==> src/rtl/ifetch_queue.sv <==
// Instruction fetch stage: sequential PC+4 fetch through a one-outstanding icache request
// machine, with fetched {pc, inst} pairs buffered in a circular FIFO feeding dispatch.
module ifetch_queue #(
   parameter int QUEUE_SIZE_LOG = 4
) (
   input  logic        clk,
   input  logic        rst,
   input  logic        rdy,
   output logic        icache_req_valid,
   output logic [31:0] icache_req_addr,
   input  logic        icache_resp_valid,
   input  logic [31:0] icache_resp_inst,
   output logic        inst_valid,
   output logic [31:0] inst_out,
   output logic [31:0] inst_pc,
   input  logic        dispatch_ready,
   input  logic        flush,
   input  logic [31:0] flush_target
);

   localparam int DEPTH = 2 ** QUEUE_SIZE_LOG;
   localparam logic [QUEUE_SIZE_LOG:0]   CNT_FULL = (QUEUE_SIZE_LOG + 1)'(DEPTH);
   localparam logic [QUEUE_SIZE_LOG:0]   CNT_ONE  = (QUEUE_SIZE_LOG + 1)'(1);
   localparam logic [QUEUE_SIZE_LOG-1:0] PTR_ONE  = QUEUE_SIZE_LOG'(1);

   typedef enum logic [1:0] {
      ST_IDLE,
      ST_WAIT,
      ST_DROP
   } state_e;

   state_e                    state_q, state_d;
   logic [31:0]               pc_q, pc_d;
   logic [QUEUE_SIZE_LOG-1:0] head_q, head_d;
   logic [QUEUE_SIZE_LOG-1:0] tail_q, tail_d;
   logic [QUEUE_SIZE_LOG:0]   count_q, count_d;
   logic                      req_valid_q, req_valid_d;
   logic [31:0]               req_addr_q, req_addr_d;
   logic                      push, pop;

   logic [31:0] inst_mem_q [DEPTH];
   logic [31:0] pc_mem_q   [DEPTH];

   assign inst_valid       = (count_q != '0);
   assign inst_out         = inst_mem_q[head_q];
   assign inst_pc          = pc_mem_q[head_q];
   // The strobe register may still be set in the cycle rdy drops; gate it so no request escapes.
   assign icache_req_valid = req_valid_q & rdy;
   assign icache_req_addr  = req_addr_q;

   // NOTE: every always_comb output gets a default first so no path leaves it unassigned (no latch).
   always_comb begin
      state_d     = state_q;
      pc_d        = pc_q;
      head_d      = head_q;
      tail_d      = tail_q;
      count_d     = count_q;
      req_valid_d = 1'b0;
      req_addr_d  = req_addr_q;
      push        = 1'b0;
      pop         = 1'b0;

      if (rdy) begin
         if (flush) begin
            head_d  = '0;
            tail_d  = '0;
            count_d = '0;
            pc_d    = {flush_target[31:2], 2'b00};
            unique case (state_q)
               ST_IDLE: state_d = ST_IDLE;
               ST_WAIT: state_d = icache_resp_valid ? ST_IDLE : ST_DROP;
               ST_DROP: state_d = icache_resp_valid ? ST_IDLE : ST_DROP;
               default: state_d = ST_IDLE;
            endcase
         end else begin
            pop = inst_valid && dispatch_ready;
            unique case (state_q)
               ST_IDLE: begin
                  if (count_q < CNT_FULL) begin
                     req_valid_d = 1'b1;
                     req_addr_d  = pc_q;
                     state_d     = ST_WAIT;
                  end
               end
               ST_WAIT: begin
                  if (icache_resp_valid) begin
                     push    = 1'b1;
                     pc_d    = pc_q + 32'd4;
                     state_d = ST_IDLE;
                  end
               end
               ST_DROP: begin
                  if (icache_resp_valid) state_d = ST_IDLE;
               end
               default: state_d = ST_IDLE;
            endcase

            if (push) tail_d = tail_q + PTR_ONE;
            if (pop)  head_d = head_q + PTR_ONE;
            unique case ({push, pop})
               2'b10:   count_d = count_q + CNT_ONE;
               2'b01:   count_d = count_q - CNT_ONE;
               default: count_d = count_q;
            endcase
         end
      end
   end

   // NOTE: sequential state uses non-blocking assignments so all registers update from pre-edge values.
   always_ff @(posedge clk) begin
      if (rst) begin
         state_q     <= ST_IDLE;
         pc_q        <= '0;
         head_q      <= '0;
         tail_q      <= '0;
         count_q     <= '0;
         req_valid_q <= 1'b0;
         req_addr_q  <= '0;
      end else begin
         state_q     <= state_d;
         pc_q        <= pc_d;
         head_q      <= head_d;
         tail_q      <= tail_d;
         count_q     <= count_d;
         req_valid_q <= req_valid_d;
         req_addr_q  <= req_addr_d;
      end
   end

   // NOTE: FIFO storage is not reset; count gates validity, so stale entries are never observed.
   always_ff @(posedge clk) begin
      if (push) begin
         inst_mem_q[tail_q] <= icache_resp_inst;
         pc_mem_q[tail_q]   <= pc_q;
      end
   end

endmodule

==> config.mk <==
export PLATFORM = asap7
export DESIGN_NAME = ifetch_queue
export DESIGN_NICKNAME = d
export VERILOG_FILES = /design/src/rtl/ifetch_queue.sv
export SDC_FILE = /design/constraint.sdc
export NUM_CORES = 1
export LEC_CHECK = 0
export ABC_AREA = 1
export BUFFER_PORTS_ARGS = -buffer_cell BUFx2_ASAP7_75t_R
export CAP_MARGIN = 20
export CORE_MARGIN = 3
export CORE_UTILIZATION = 50
export CORNER = BC
export DETAILED_ROUTE_END_ITERATION = 10
export HOLD_SLACK_MARGIN = 8.0
export MAX_ROUTING_LAYER = M5
export PLACE_DENSITY_LB_ADDON = 0.3
export SLEW_MARGIN = 40
export SYNTH_ARGS = -nofsm -noshare
export SYNTH_HDL_FRONTEND = slang
export SYNTH_SLANG_ARGS = --single-unit
==> constraint.sdc <==
# times in ps, capacitances in fF
create_clock -name clk -period 260 [get_ports clk]
set_input_delay 0 -clock clk [delete_from_list [all_inputs] [get_ports clk]]
set_output_delay 0 -clock clk [all_outputs]
set_load 5 [all_outputs]
* Word-level counts from Yosys, hierarchy flattened
Memories as Yosys holds them, arrays and structs flattened. A register that Yosys moved wholly into a read port is not among the register bits.
Index checks and enable logic that the tools add are counted.
** Storage, ports and cells
- Register bits :: 80
- Bits in latches :: 0
- Memory bits (writable) :: 1024
- Memories :: 2
- Bits in read-only memories :: 0
** Memories
- inst_mem_q :: depth 16, width 32, rd ports 1, clocked after memory_dff 1, write ports 1, RTL line 41 : logic [31:0] inst_mem_q [DEPTH];
- pc_mem_q :: depth 16, width 32, rd ports 1, clocked after memory_dff 1, write ports 1, RTL line 42 : logic [31:0] pc_mem_q [DEPTH];
** Cells by class
- Bitwise gates (word level) :: 4
- Add/subtract/negate cells :: 5
- Magnitude comparators :: 1
- Equality and inequality tests :: 6
- Shift-type cells :: 0
- Reduce and logical (&&, ||, !) cells :: 16
- Multiplexer cells :: 28
- Divide/modulo/power cells :: 0
- $mul :: 0
** Operators with widths (count)
- $mux W32 :: 3
- $add A32 B3 Y32 const B :: 1
- $mux W4 :: 8
- $mux W2 :: 5
- $pmux W5 S2 :: 1
- $mux W1 :: 9
- $add A4 B1 Y4 const B :: 2
- $reduce_bool A2 Y1 :: 4
- $reduce_and A2 Y1 :: 3
- $reduce_and A3 Y1 :: 2
- $add A5 B1 Y5 const B :: 1
- $lt A5 B5 Y1 const B :: 1
- $mux W5 :: 1
- $reduce_bool A5 Y1 :: 1
- $sub A5 B1 Y5 const B :: 1
- $eq A2 B1 Y1 const B :: 2
- $eq A2 B2 Y1 const B :: 2
- $pmux W2 S2 :: 1
- $reduce_and A4 Y1 :: 1
- $reduce_or A4 Y1 :: 1
- $ne A3 B1 Y1 const B :: 1
- $ne A3 B3 Y1 const B :: 1
- $not A1 Y1 :: 3
- $reduce_bool A3 Y1 :: 1
- other kinds (4) :: 4

* Longest topological paths before layout
Gate-level depths: netlist of run 1.
- Depth after elaboration :: 8
- Mapped depth :: 10

* Worst setup path after synthesis of run 1
No wires, ideal clock.
- Path type :: register to register
- Start point :: reg count_q[0]
- End point :: reg count_q[3]
- Arrival :: 228.0 ps
- Library setup time :: 13.9 ps
- Stages on the path, launching flop included :: 10
- Path slack :: 18.1 ps
- Path through :: DFFHQNx1 -> AND3x1 -> AOI21x1 -> NAND2x1 -> FAx1 -> FAx1 -> XOR2x2 -> OAI21x1 -> AO21x1 -> AOI21x1
** Between the ends
- Longest elaborated chain between the ends :: 5
- Elaborated cells on any way between the ends :: 10
** RTL lines
- from (decl) :: RTL line 36 : logic [QUEUE_SIZE_LOG:0] count_q, count_d;
- from (signal assigned) :: RTL line 124 : count_q <= count_d;
- parallel branches: the longest is 5 deep, another holds $sub A5 B1 Y5
Several ways; the timed one is not identified.
A chain may end at the register's enable or synchronous reset.

==> results of run 1 <==
## cell families after synthesis
group,synth area share
compound gates,0.318
flops,0.436
simple gates,0.173
xor+xnor,0.00335
buf+inv,0.0692
fa+ha+maj,0.000569
other cells,0.0000610
## report_power, final
part	internal (W)	total [W]	switching (W)
Combinational	0.000779	0.00149	0.000714
Clock	0.00232	0.00452	0.00221
Sequential	0.00640	0.00649	0.0000877
## layout make-up
cell class                      count  area [µm²]
Sequential cell                  1072         313
Timing Repair Buffer              933        93.3
Inverter                           95        4.36
Multi-Input combinational cell   3777         355
Clock buffer                       83        21.3
Clock inverter                     11       0.933
Fill cell                        6962         620
Tie cell                            4       0.175
Tap cell                          348        10.1
## path summary, 6_finish.rpt
kind | slack, ps | end
worst max register to register | -25 | inst_mem_q[10][21]
worst max-delay path | -66 | inst_out[22]
worst min register to register | 44 | inst_mem_q[7][29]
worst min-delay path | 16 | inst_mem_q[13][1]
## state kept, by name, indices dropped and copies added (netlist names), named ones only
| name | flops |
|---|---|
| state_q | 2 |
| pc_mem_q | 480 |
| tail_q | 4 |
| head_q | 4 |
| pc_q | 30 |
| icache_req_addr | 30 |
| req_valid_q | 1 |
| inst_mem_q | 512 |
| count_q | 5 |
## layout by cell type, fill, tap and decap left out, drive strengths merged
master	netlist	final
AO21	1244	1244
NOR3	4	4
AND4	2	2
OR4	1	1
OAI21	28	28
TIELO	1	4
OR3	1	1
DFFHQN	1072	1072
FA	2	2
OA21	1011	1011
AO32	2	2
AOI211	1	1
AND2	145	145
XOR2	15	15
NOR2	98	98
AO22	1	1
NAND3	14	14
AOI21	19	19
AO221	1	1
NAND2	1003	1003
INV	95	106
AND3	113	113
OAI22	62	62
OA211	10	10
BUF	522	1016
## tightest hold or removal path: stages
cell and delay (ps):
BUFx2 10, BUFx2 12, BUFx2 12, BUFx2 12
BUFx2 12, BUFx2 12, BUFx2 25, OA21x2 21
## stage by stage
| stage | cells | hold slack, ps | setup slack, ps | utilization | TNS [ps] |
|---|---|---|---|---|---|
| 6_report | 6323 | 15.8 | -66.1 | 0.563 | -3525 |
| 3_3_place_gp | 5720 | 28.6 | 8.85 | 0.512 | 0 |
| 5_1_grt | 6323 | 10.7 | -71.5 | 0.563 | -4196 |
| 4_1_cts | 6258 | 8.52 | -61.2 | 0.554 | -3515 |
| 2_1_floorplan | 5470 | 3.58 | 18.1 | - | 0 |
| 3_5_place_dp | 5720 | 28.9 | 8.35 | 0.512 | 0 |
## per-layer routing
layer  vias to the layer above  wire length (µm)  track usage  part of all wire
M4                         204              1760       0.0215              0.10
M5                           0               268       0.0111             0.016
M7                           -                 0            -                 0
M6                           0                 0            -                 0
M3                        2832              8080        0.195              0.48
M1                       19345                 -            -                 -
M2                       28462              6870        0.244              0.40
## what timing repair did
action	CTS	global route
cloned	7	39
pin swaps	12	49
hold buffers	426	0
setup buffers	11	26
hold endpoints to repair	595	0
gates resized for setup	108	99
setup endpoints to repair	62	92
==> flow_metrics.env, run 1 <==
export IMPL_worst_slew_pin_slew_ps=156
export IMPL_io_buffer_count=161
export IMPL_violations="setup timing"
export IMPL_drc=0
export IMPL_final_hold_viol_count=0
export IMPL_critPathRequiredTime_ps=260
export IMPL_io_pins=168
export IMPL_drive_gt1_frac=0.376
export IMPL_fin_nets=6008
export IMPL_cts_htree_levels=2
export IMPL_track_usage=0.127
export IMPL_cpMaxStageDelayCell="DFFHQNx3"
export IMPL_cp_end_kind="primary output"
export IMPL_cts_buffers=53
export IMPL_path_common_cell="AO21x1"
export IMPL_gp_congestion=0.592
export IMPL_crit_path_max_incr_delay_ps=61
export IMPL_routed_via_count=50843
export IMPL_dpl_instance_area_um2=727
export IMPL_grt_pass1_vias=44069
export IMPL_fin_area_um2=798
export IMPL_dr_pass1_iters=4
export IMPL_worstHoldPathType="in2reg"
export IMPL_critPathBufInv=4
export IMPL_syn_area_um2=717
export IMPL_crit_fanout=53
export IMPL_fp_dieW_um=43.9
export IMPL_synthCells=5467
export IMPL_fin_ws_ps=-66.1
export IMPL_ys_flop_type="DFFHQNx1"
export IMPL_start_kind="flop"
export IMPL_grt_overflow_total=0
export IMPL_rows=139
export IMPL_cap_violations=0
export IMPL_rsz0062_at_grt="true"
export IMPL_cts_tree="done"
export IMPL_r2r_start="state_q[1]"
export IMPL_finalPower_w=0.0125
export IMPL_synth_top_area_share=0.436
export IMPL_yosys_warnings=1
export IMPL_setup_viol=97
export IMPL_wl_mm=17.0
export IMPL_crit_chain="BUFx6f > BUFx12f > BUFx12f > AO21x1 > AO21x1 > AND2x2 > AO21x1 > OAI22x1 > BUFx3"
export IMPL_p_leak_nw=632
export IMPL_min_from="icache_resp_inst[1]"
export IMPL_synth_avg_cell_area_um2=0.131
export IMPL_hold_path_depth=8
export IMPL_grt_max_degree=74
export IMPL_synth_top_area_cell="DFFHQNx1"
export IMPL_maxSlewHeadroom=0.512
export IMPL_worst_path_dominant_cell_family="buffers and inverters"
export IMPL_synth_distinct_cells=34
export IMPL_ys_top_cells_by_area="DFFHQNx1 (44%), AO21x1 (15%), OA21x2 (14%)"
export IMPL_seq_area_frac_synth=0.436
export IMPL_diodes=0
export IMPL_drv_slew=0
export IMPL_max_clock_freq_ghz=3.07
export IMPL_dpl_hpwl_mm=9.77
export IMPL_dr_first_iter_drc_count=1057
export IMPL_grt_first_pass_wirelength_mm=24.5
export IMPL_cts_buffer_depth=3
export IMPL_dieArea_um2=1920
export IMPL_initial_utilization=0.506
export IMPL_period_minus_slack_ps=326
export IMPL_postSynth_asyncResetShare=0
export IMPL_finClkSkew_ps=11.0
export IMPL_root_buffer="BUFx8"
export IMPL_synth_seq_cells=1072
export IMPL_p_per_area_nw_per_um2=15700
export IMPL_critPathKind="reg2out"
export IMPL_r2r_cells=9
export IMPL_netlist_top_cells_count="AO21x1 (1244), DFFHQNx1 (1072), OA21x2 (1011), NAND2x1 (988), BUFx2 (330)"
export IMPL_wl_per_cell_um=2.69
export IMPL_period_share=1.25
export IMPL_ir_drop_v=0.0108
export IMPL_clkTransAtPathRegs_ps=17
export IMPL_yosysMostFrequentCell="AO21x1"
export IMPL_die_h_um=43.9
export IMPL_cp_depth=9
export IMPL_cts_sinks=1072
export IMPL_via_per_inst=8.04
export IMPL_area_growth_pct=11.3
export IMPL_drtAntennaViolNets=0
export IMPL_core_area_um2=1420
export IMPL_critPathArrivalTime_ps=326
export IMPL_status="complete, but fails checks"
export IMPL_clk_latency_ps=85
No activity file was read; power rests on OpenSTA's default activity.
==> inputs of run 2 (changes only) <==
CORE_ASPECT_RATIO = 1.1   (was unset)
==> run 2 against run 1 <==
Effect of this change: sequential share of layout area down 0.64 points; die area about the same; the flow still finishes with violations (setup timing); sequential power about the same.
==> flow_metrics.env, run 2 (same netlist as run 1, synthesis figures left out) <==
export IMPL_status="complete, but fails checks"
export IMPL_violations="setup timing"
export IMPL_cpMaxStageDelayCell="DFFHQNx3"
export IMPL_period_minus_slack_ps=323
export IMPL_dieArea_um2=1930
export IMPL_dr_first_iter_drc_count=907
export IMPL_fin_hold_ws_ps=17.9
export IMPL_final_cell_mix="AO21x1 (1243), DFFHQNx1 (1068), OA21x2 (1011), NAND2x1 (977), BUFx2 (530)"
export IMPL_drtAntennaViolNets=0
export IMPL_grt_first_pass_wirelength_mm=24.8
export IMPL_gp_congestion=0.597
export IMPL_via_per_inst=8.01
export IMPL_cts_sinks=1072
export IMPL_cts_buffer_depth=3
export IMPL_worst_slew_pin_slew_ps=154
export IMPL_grt_max_degree=75
export IMPL_wl_per_cell_um=2.71
export IMPL_dpl_instance_area_um2=732
export IMPL_drive_gt1_frac=0.383
export IMPL_largest_register="inst_mem_q"
export IMPL_die_h_um=45.7
export IMPL_fp_dieW_um=42.1
export IMPL_dpl_hpwl_mm=9.88
export IMPL_diodes=0
export IMPL_clk_latency_ps=85
export IMPL_path_common_cell="AO21x1"
export IMPL_initial_utilization=0.504
export IMPL_critPathBufInv=3
export IMPL_dr_pass1_iters=4
export IMPL_critPathArrivalTime_ps=323
export IMPL_fin_tns_setup_ps=-3433
export IMPL_crit_path_max_incr_delay_ps=59
export IMPL_critPathKind="reg2out"
export IMPL_maxSlewHeadroom=0.520
export IMPL_cts_buffers=55
export IMPL_fin_nets=6061
export IMPL_io_pins=168
export IMPL_finClkSkew_ps=10.4
export IMPL_io_buffer_count=161
export IMPL_clkTransAtPathRegs_ps=16
export IMPL_rows=146
export IMPL_wl_mm=17.3
export IMPL_worst_path_dominant_cell_family="buffers and inverters"
export IMPL_crit_fanout=44
export IMPL_final_common_cell="AO21x1"
export IMPL_period_share=1.24
export IMPL_wl_m4_mm=1.88
export IMPL_finalPower_w=0.0127
export IMPL_p_per_area_nw_per_um2=15700
export IMPL_max_clock_freq_ghz=3.09
export IMPL_m2Wirelength_mm=6.86
export IMPL_core_area_um2=1420
export IMPL_largest_reg_flops=512
export IMPL_critPathRequiredTime_ps=260
export IMPL_routed_via_count=51213
export IMPL_fin_area_um2=812
export IMPL_fin_ws_ps=-63.3
export IMPL_nFillCells=6839
export IMPL_cts_htree_levels=2
export IMPL_setup_viol=80
export IMPL_cts_tree="done"
export IMPL_root_buffer="BUFx8"
export IMPL_drv_slew=0
export IMPL_p_leak_nw=653
export IMPL_routed_wl_m3_mm=8.33
export IMPL_area_growth_pct=13.2
export IMPL_reg_top3="inst_mem_q (512), pc_mem_q (480)"
export IMPL_cp_end_kind="primary output"
export IMPL_worstHoldPathType="in2reg"
export IMPL_crit_chain="BUFx4 > BUFx10 > AO21x1 > AO21x1 > AO21x1 > AND2x2 > OAI22x1 > BUFx3"
export IMPL_final_hold_viol_count=0
export IMPL_start_kind="flop"
export IMPL_drc=0
export IMPL_rsz0062_at_grt="true"
export IMPL_track_usage=0.127
export IMPL_grt_pass1_vias=44713
export IMPL_grt_overflow_total=0
export IMPL_ir_drop_v=0.00730
export IMPL_cap_violations=0
[run 2: cell count changes in the layout (fill, tap and decap cells not counted), moves of 2 or more]
cell	delta
NAND2x1	-9
BUFx4	+9
BUFx12	-5
NAND2x2	+9
BUFx24	+9
BUFx10	+3
BUFx16f	+7
INVx2	-2
BUFx12f	+6
BUFx2	-3
BUFx4f	-5
BUFx6f	+32
[run 2: area by class of cell]
| type | count | area, µm² | area share |
|---|---|---|---|
| multi-input cells | 3777 | 356 | 0.438 |
| flip-flops and latches | 1072 | 313 | 0.385 |
| repair buffers | 984 | 104 | 0.128 |
| clock buffers | 85 | 23.1 | 0.0285 |
| well taps | 366 | 10.7 | 0.0132 |
| inverters | 95 | 4.37 | 0.00539 |
| clock inverters | 10 | 1.08 | 0.00133 |
| tie cells | 4 | 0.175 | 0.000216 |
[run 2: what timing repair did]
item / in CTS / in global routing
hold buffers: 424 / 0
cloned: 9 / 47
resized for setup: 136 / 117
hold endpoints to repair: 593 / 0
endpoints found under the setup margin: 62 / 223
setup buffers: 13 / 46
pin swaps: 18 / 64
[run 2: layer usage]
layer,track usage,part of all wire,vias up
M4,0.0211,0.11,210
M2,0.245,0.40,28593
M6,-,0,0
M7,-,0,-
M1,-,-,19450
M3,0.197,0.48,2960
M5,0.0106,0.014,0
[run 2: worst min-delay path, stage by stage]
cell and delay [ps]:
BUFx2 11, BUFx2 12, BUFx2 12, BUFx2 13, BUFx2 13, BUFx2 24
OA21x2 22
[run 2: path summary, 6_finish.rpt]
check / from / to / slack, ps / depth (start not counted)
worst max-delay path: flop / inst_out[24] / -63 / 8
worst min-delay path: icache_resp_inst[19] / inst_mem_q[1][19] / 18 / 7
worst max register to register: state_q[1] / pc_mem_q[8][26] / -3 / 10
worst min register to register: pc_mem_q[0][10] / pc_mem_q[0][10] / 45 / 2
[run 2: metrics by stage]
step / std cells / setup slack (ps) / util
2_1_floorplan: 5470 / 18.1 / -
3_3_place_gp: 5760 / 7.20 / 0.514
3_5_place_dp: 5760 / 6.44 / 0.514
4_1_cts: 6301 / -58.5 / 0.559
5_1_grt: 6393 / -70.3 / 0.571
6_report: 6393 / -63.3 / 0.571
[run 2: power by group]
part / leakage (nW) / switching [W] / total (W) / internal, W
clock network: 23.6 / 0.00223 / 0.00476 / 0.00253
registers: 137 / 0.0000894 / 0.00649 / 0.00640
logic: 493 / 0.000712 / 0.00150 / 0.000786
==> inputs of run 3 (changes only) <==
CTS_BUF_LIST = BUFx8_ASAP7_75t_R   (was unset)
==> run 3 against run 2 <==
Effect of this change: the run still ends with setup timing unresolved; setup slack better by 6.8 ps; first-iteration DRC count grew 3.6%; die area did not move; sequential share of layout area down 0.12 points; largest cell class unchanged; non-clock buffer count fell by 24; via count is 0.26% higher; register-to-register slack got worse by 4 ps; fmax grew 2.2%; routed wire length up 0.42%.
==> flow_metrics.env, run 3 (same netlist as run 1, synthesis figures left out) <==
export IMPL_crit_fanout=34
export IMPL_drv_slew=0
export IMPL_finClkSkew_ps=9.16
export IMPL_drtAntennaViolNets=0
export IMPL_io_buffer_count=161
export IMPL_cts_tree="done"
export IMPL_via_per_inst=7.91
export IMPL_wl_mm=17.4
export IMPL_io_pins=168
export IMPL_period_share=1.22
export IMPL_status="complete, but fails checks"
export IMPL_cts_htree_levels=3
export IMPL_gp_congestion=0.597
export IMPL_core_area_um2=1420
export IMPL_fin_tns_setup_ps=-3004
export IMPL_cts_buffer_depth=3
export IMPL_cp_end_kind="primary output"
export IMPL_gr_usage_m2=0.246
export IMPL_largest_register="inst_mem_q"
export IMPL_m4_usage=0.0262
export IMPL_area_growth_pct=13.5
export IMPL_dpl_hpwl_mm=9.88
export IMPL_place_inst=5760
export IMPL_fin_ws_ps=-56.4
export IMPL_root_buffer="BUFx8"
export IMPL_nFillCells=6959
export IMPL_busiest_layer="M2"
export IMPL_p_per_area_nw_per_um2=16000
export IMPL_cts_sinks=1072
export IMPL_max_clock_freq_ghz=3.16
export IMPL_initial_utilization=0.504
export IMPL_cap_violations=0
export IMPL_routed_via_count=51346
export IMPL_drive_gt1_frac=0.385
export IMPL_critPathArrivalTime_ps=316
export IMPL_track_usage=0.132
export IMPL_clkTransAtPathRegs_ps=12
export IMPL_worst_slew_pin_slew_ps=155
export IMPL_grt_pass1_vias=45639
export IMPL_violations="setup timing"
export IMPL_dr_pass1_iters=4
export IMPL_final_instance_count_excl_fill=6490
export IMPL_worstHoldPathType="in2reg"
export IMPL_cts_buffers=119
export IMPL_ir_drop_v=0.00527
export IMPL_clk_latency_ps=81
export IMPL_largest_reg_flops=512
export IMPL_fp_dieW_um=42.1
export IMPL_dieArea_um2=1930
export IMPL_grt_m3_usage=0.204
export IMPL_period_minus_slack_ps=316
export IMPL_rsz0062_at_grt="true"
export IMPL_grt_max_degree=75
export IMPL_grt_first_pass_wirelength_mm=25.4
export IMPL_maxSlewHeadroom=0.517
export IMPL_die_h_um=45.7
export IMPL_final_hold_viol_count=0
export IMPL_reg_top3="inst_mem_q (512), pc_mem_q (480)"
export IMPL_wl_per_cell_um=2.68
export IMPL_grt_overflow_total=0
export IMPL_place_ws_ps=6.44
export IMPL_final_cell_mix="AO21x1 (1244), DFFHQNx1 (1068), OA21x2 (1011), NAND2x1 (976), BUFx2 (518)"
export IMPL_rows=146
export IMPL_critPathRequiredTime_ps=260
export IMPL_drc=0
export IMPL_p_leak_nw=649
export IMPL_critPathKind="reg2out"
export IMPL_start_kind="flop"
export IMPL_setup_viol=90
export IMPL_final_common_cell="AO21x1"
export IMPL_diodes=0
export IMPL_fin_nets=6102
export IMPL_dr_first_iter_drc_count=940
run 3: changes by cell type in the layout (fill, tap and decap cells not counted), moves of 4 or more:
| cell | change |
|---|---|
| BUFx12 | -5 |
| BUFx16f | -52 |
| BUFx2 | -12 |
| BUFx24 | -6 |
| BUFx4f | -10 |
| BUFx6f | -14 |
| BUFx8 | +151 |
| INVx1 | +47 |
| INVx2 | +8 |
| INVx3 | -4 |
run 3: what timing repair did:
item | CTS | global route
pin swaps | 25 | 42
endpoints found under the hold margin | 591 | 0
cloned | 24 | 29
endpoints found under the setup margin | 62 | 320
hold buffers | 414 | 0
gates resized for setup | 152 | 87
setup buffers | 16 | 33
run 3: critical path, stage by stage (launching register included):
cell and delay (ps):
DFFHQNx3 58, BUFx6f 24, BUFx6f 20, AO21x1 27, AO21x1 16, AO21x1 15, AND2x2 16, OAI22x1 8
BUFx3 21
run 3: path summary, 6_finish.rpt:
| path | from | endpoint | slack (ps) | cells after the start |
|---|---|---|---|---|
| setup / recovery | flop | inst_out[4] | -56 | 8 |
| hold / removal | flush_target[17] | pc_q[17] | 19 | 9 |
| setup reg to reg | state_q[1] | inst_mem_q[11][25] | -8 | 8 |
| hold reg to reg | pc_mem_q[3][23] | pc_mem_q[3][23] | 45 | 2 |
run 3: routing by layer:
| metal | vias to the layer above | routed length [µm] | part of all wire |
|---|---|---|---|
| M1 | 19589 | - | - |
| M7 | - | 0 | 0 |
| M4 | 283 | 1900 | 0.11 |
| M2 | 28539 | 6880 | 0.40 |
| M6 | 0 | 0 | 0 |
| M3 | 2935 | 8290 | 0.48 |
| M5 | 0 | 314 | 0.018 |
run 3: power by group:
| part | switching, W | total, W | internal (W) |
|---|---|---|---|
| registers | 0.0000866 | 0.00651 | 0.00642 |
| clock network | 0.00228 | 0.00500 | 0.00272 |
| logic | 0.000709 | 0.00149 | 0.000778 |
run 3: final cells by class:
cell class	instances	area (µm²)	area share
Clock buffer	154	26.9	0.0331
Clock inverter	61	3.12	0.00383
Inverter	95	4.40	0.00541
Multi-Input combinational cell	3777	356	0.437
Sequential cell	1072	313	0.384
Tap cell	366	10.7	0.0131
Tie cell	4	0.175	0.000215
Timing Repair Buffer	960	100	0.123
Timing Repair inverter	1	0.117	0.000143
run 3: stage by stage:
| step | total power [W] | hold WS (ps) | utilization | cell area (µm²) |
|---|---|---|---|---|
| floorplan | 0.00774 | 3.58 | - | 717 |
| global placement | 0.00802 | 28.7 | 0.514 | 732 |
| detailed placement | 0.00803 | 28.5 | 0.514 | 732 |
| CTS | 0.0130 | 8.18 | 0.564 | 802 |
| global route | 0.0133 | 11.8 | 0.573 | 814 |
| finish | 0.0130 | 18.5 | 0.573 | 814 |
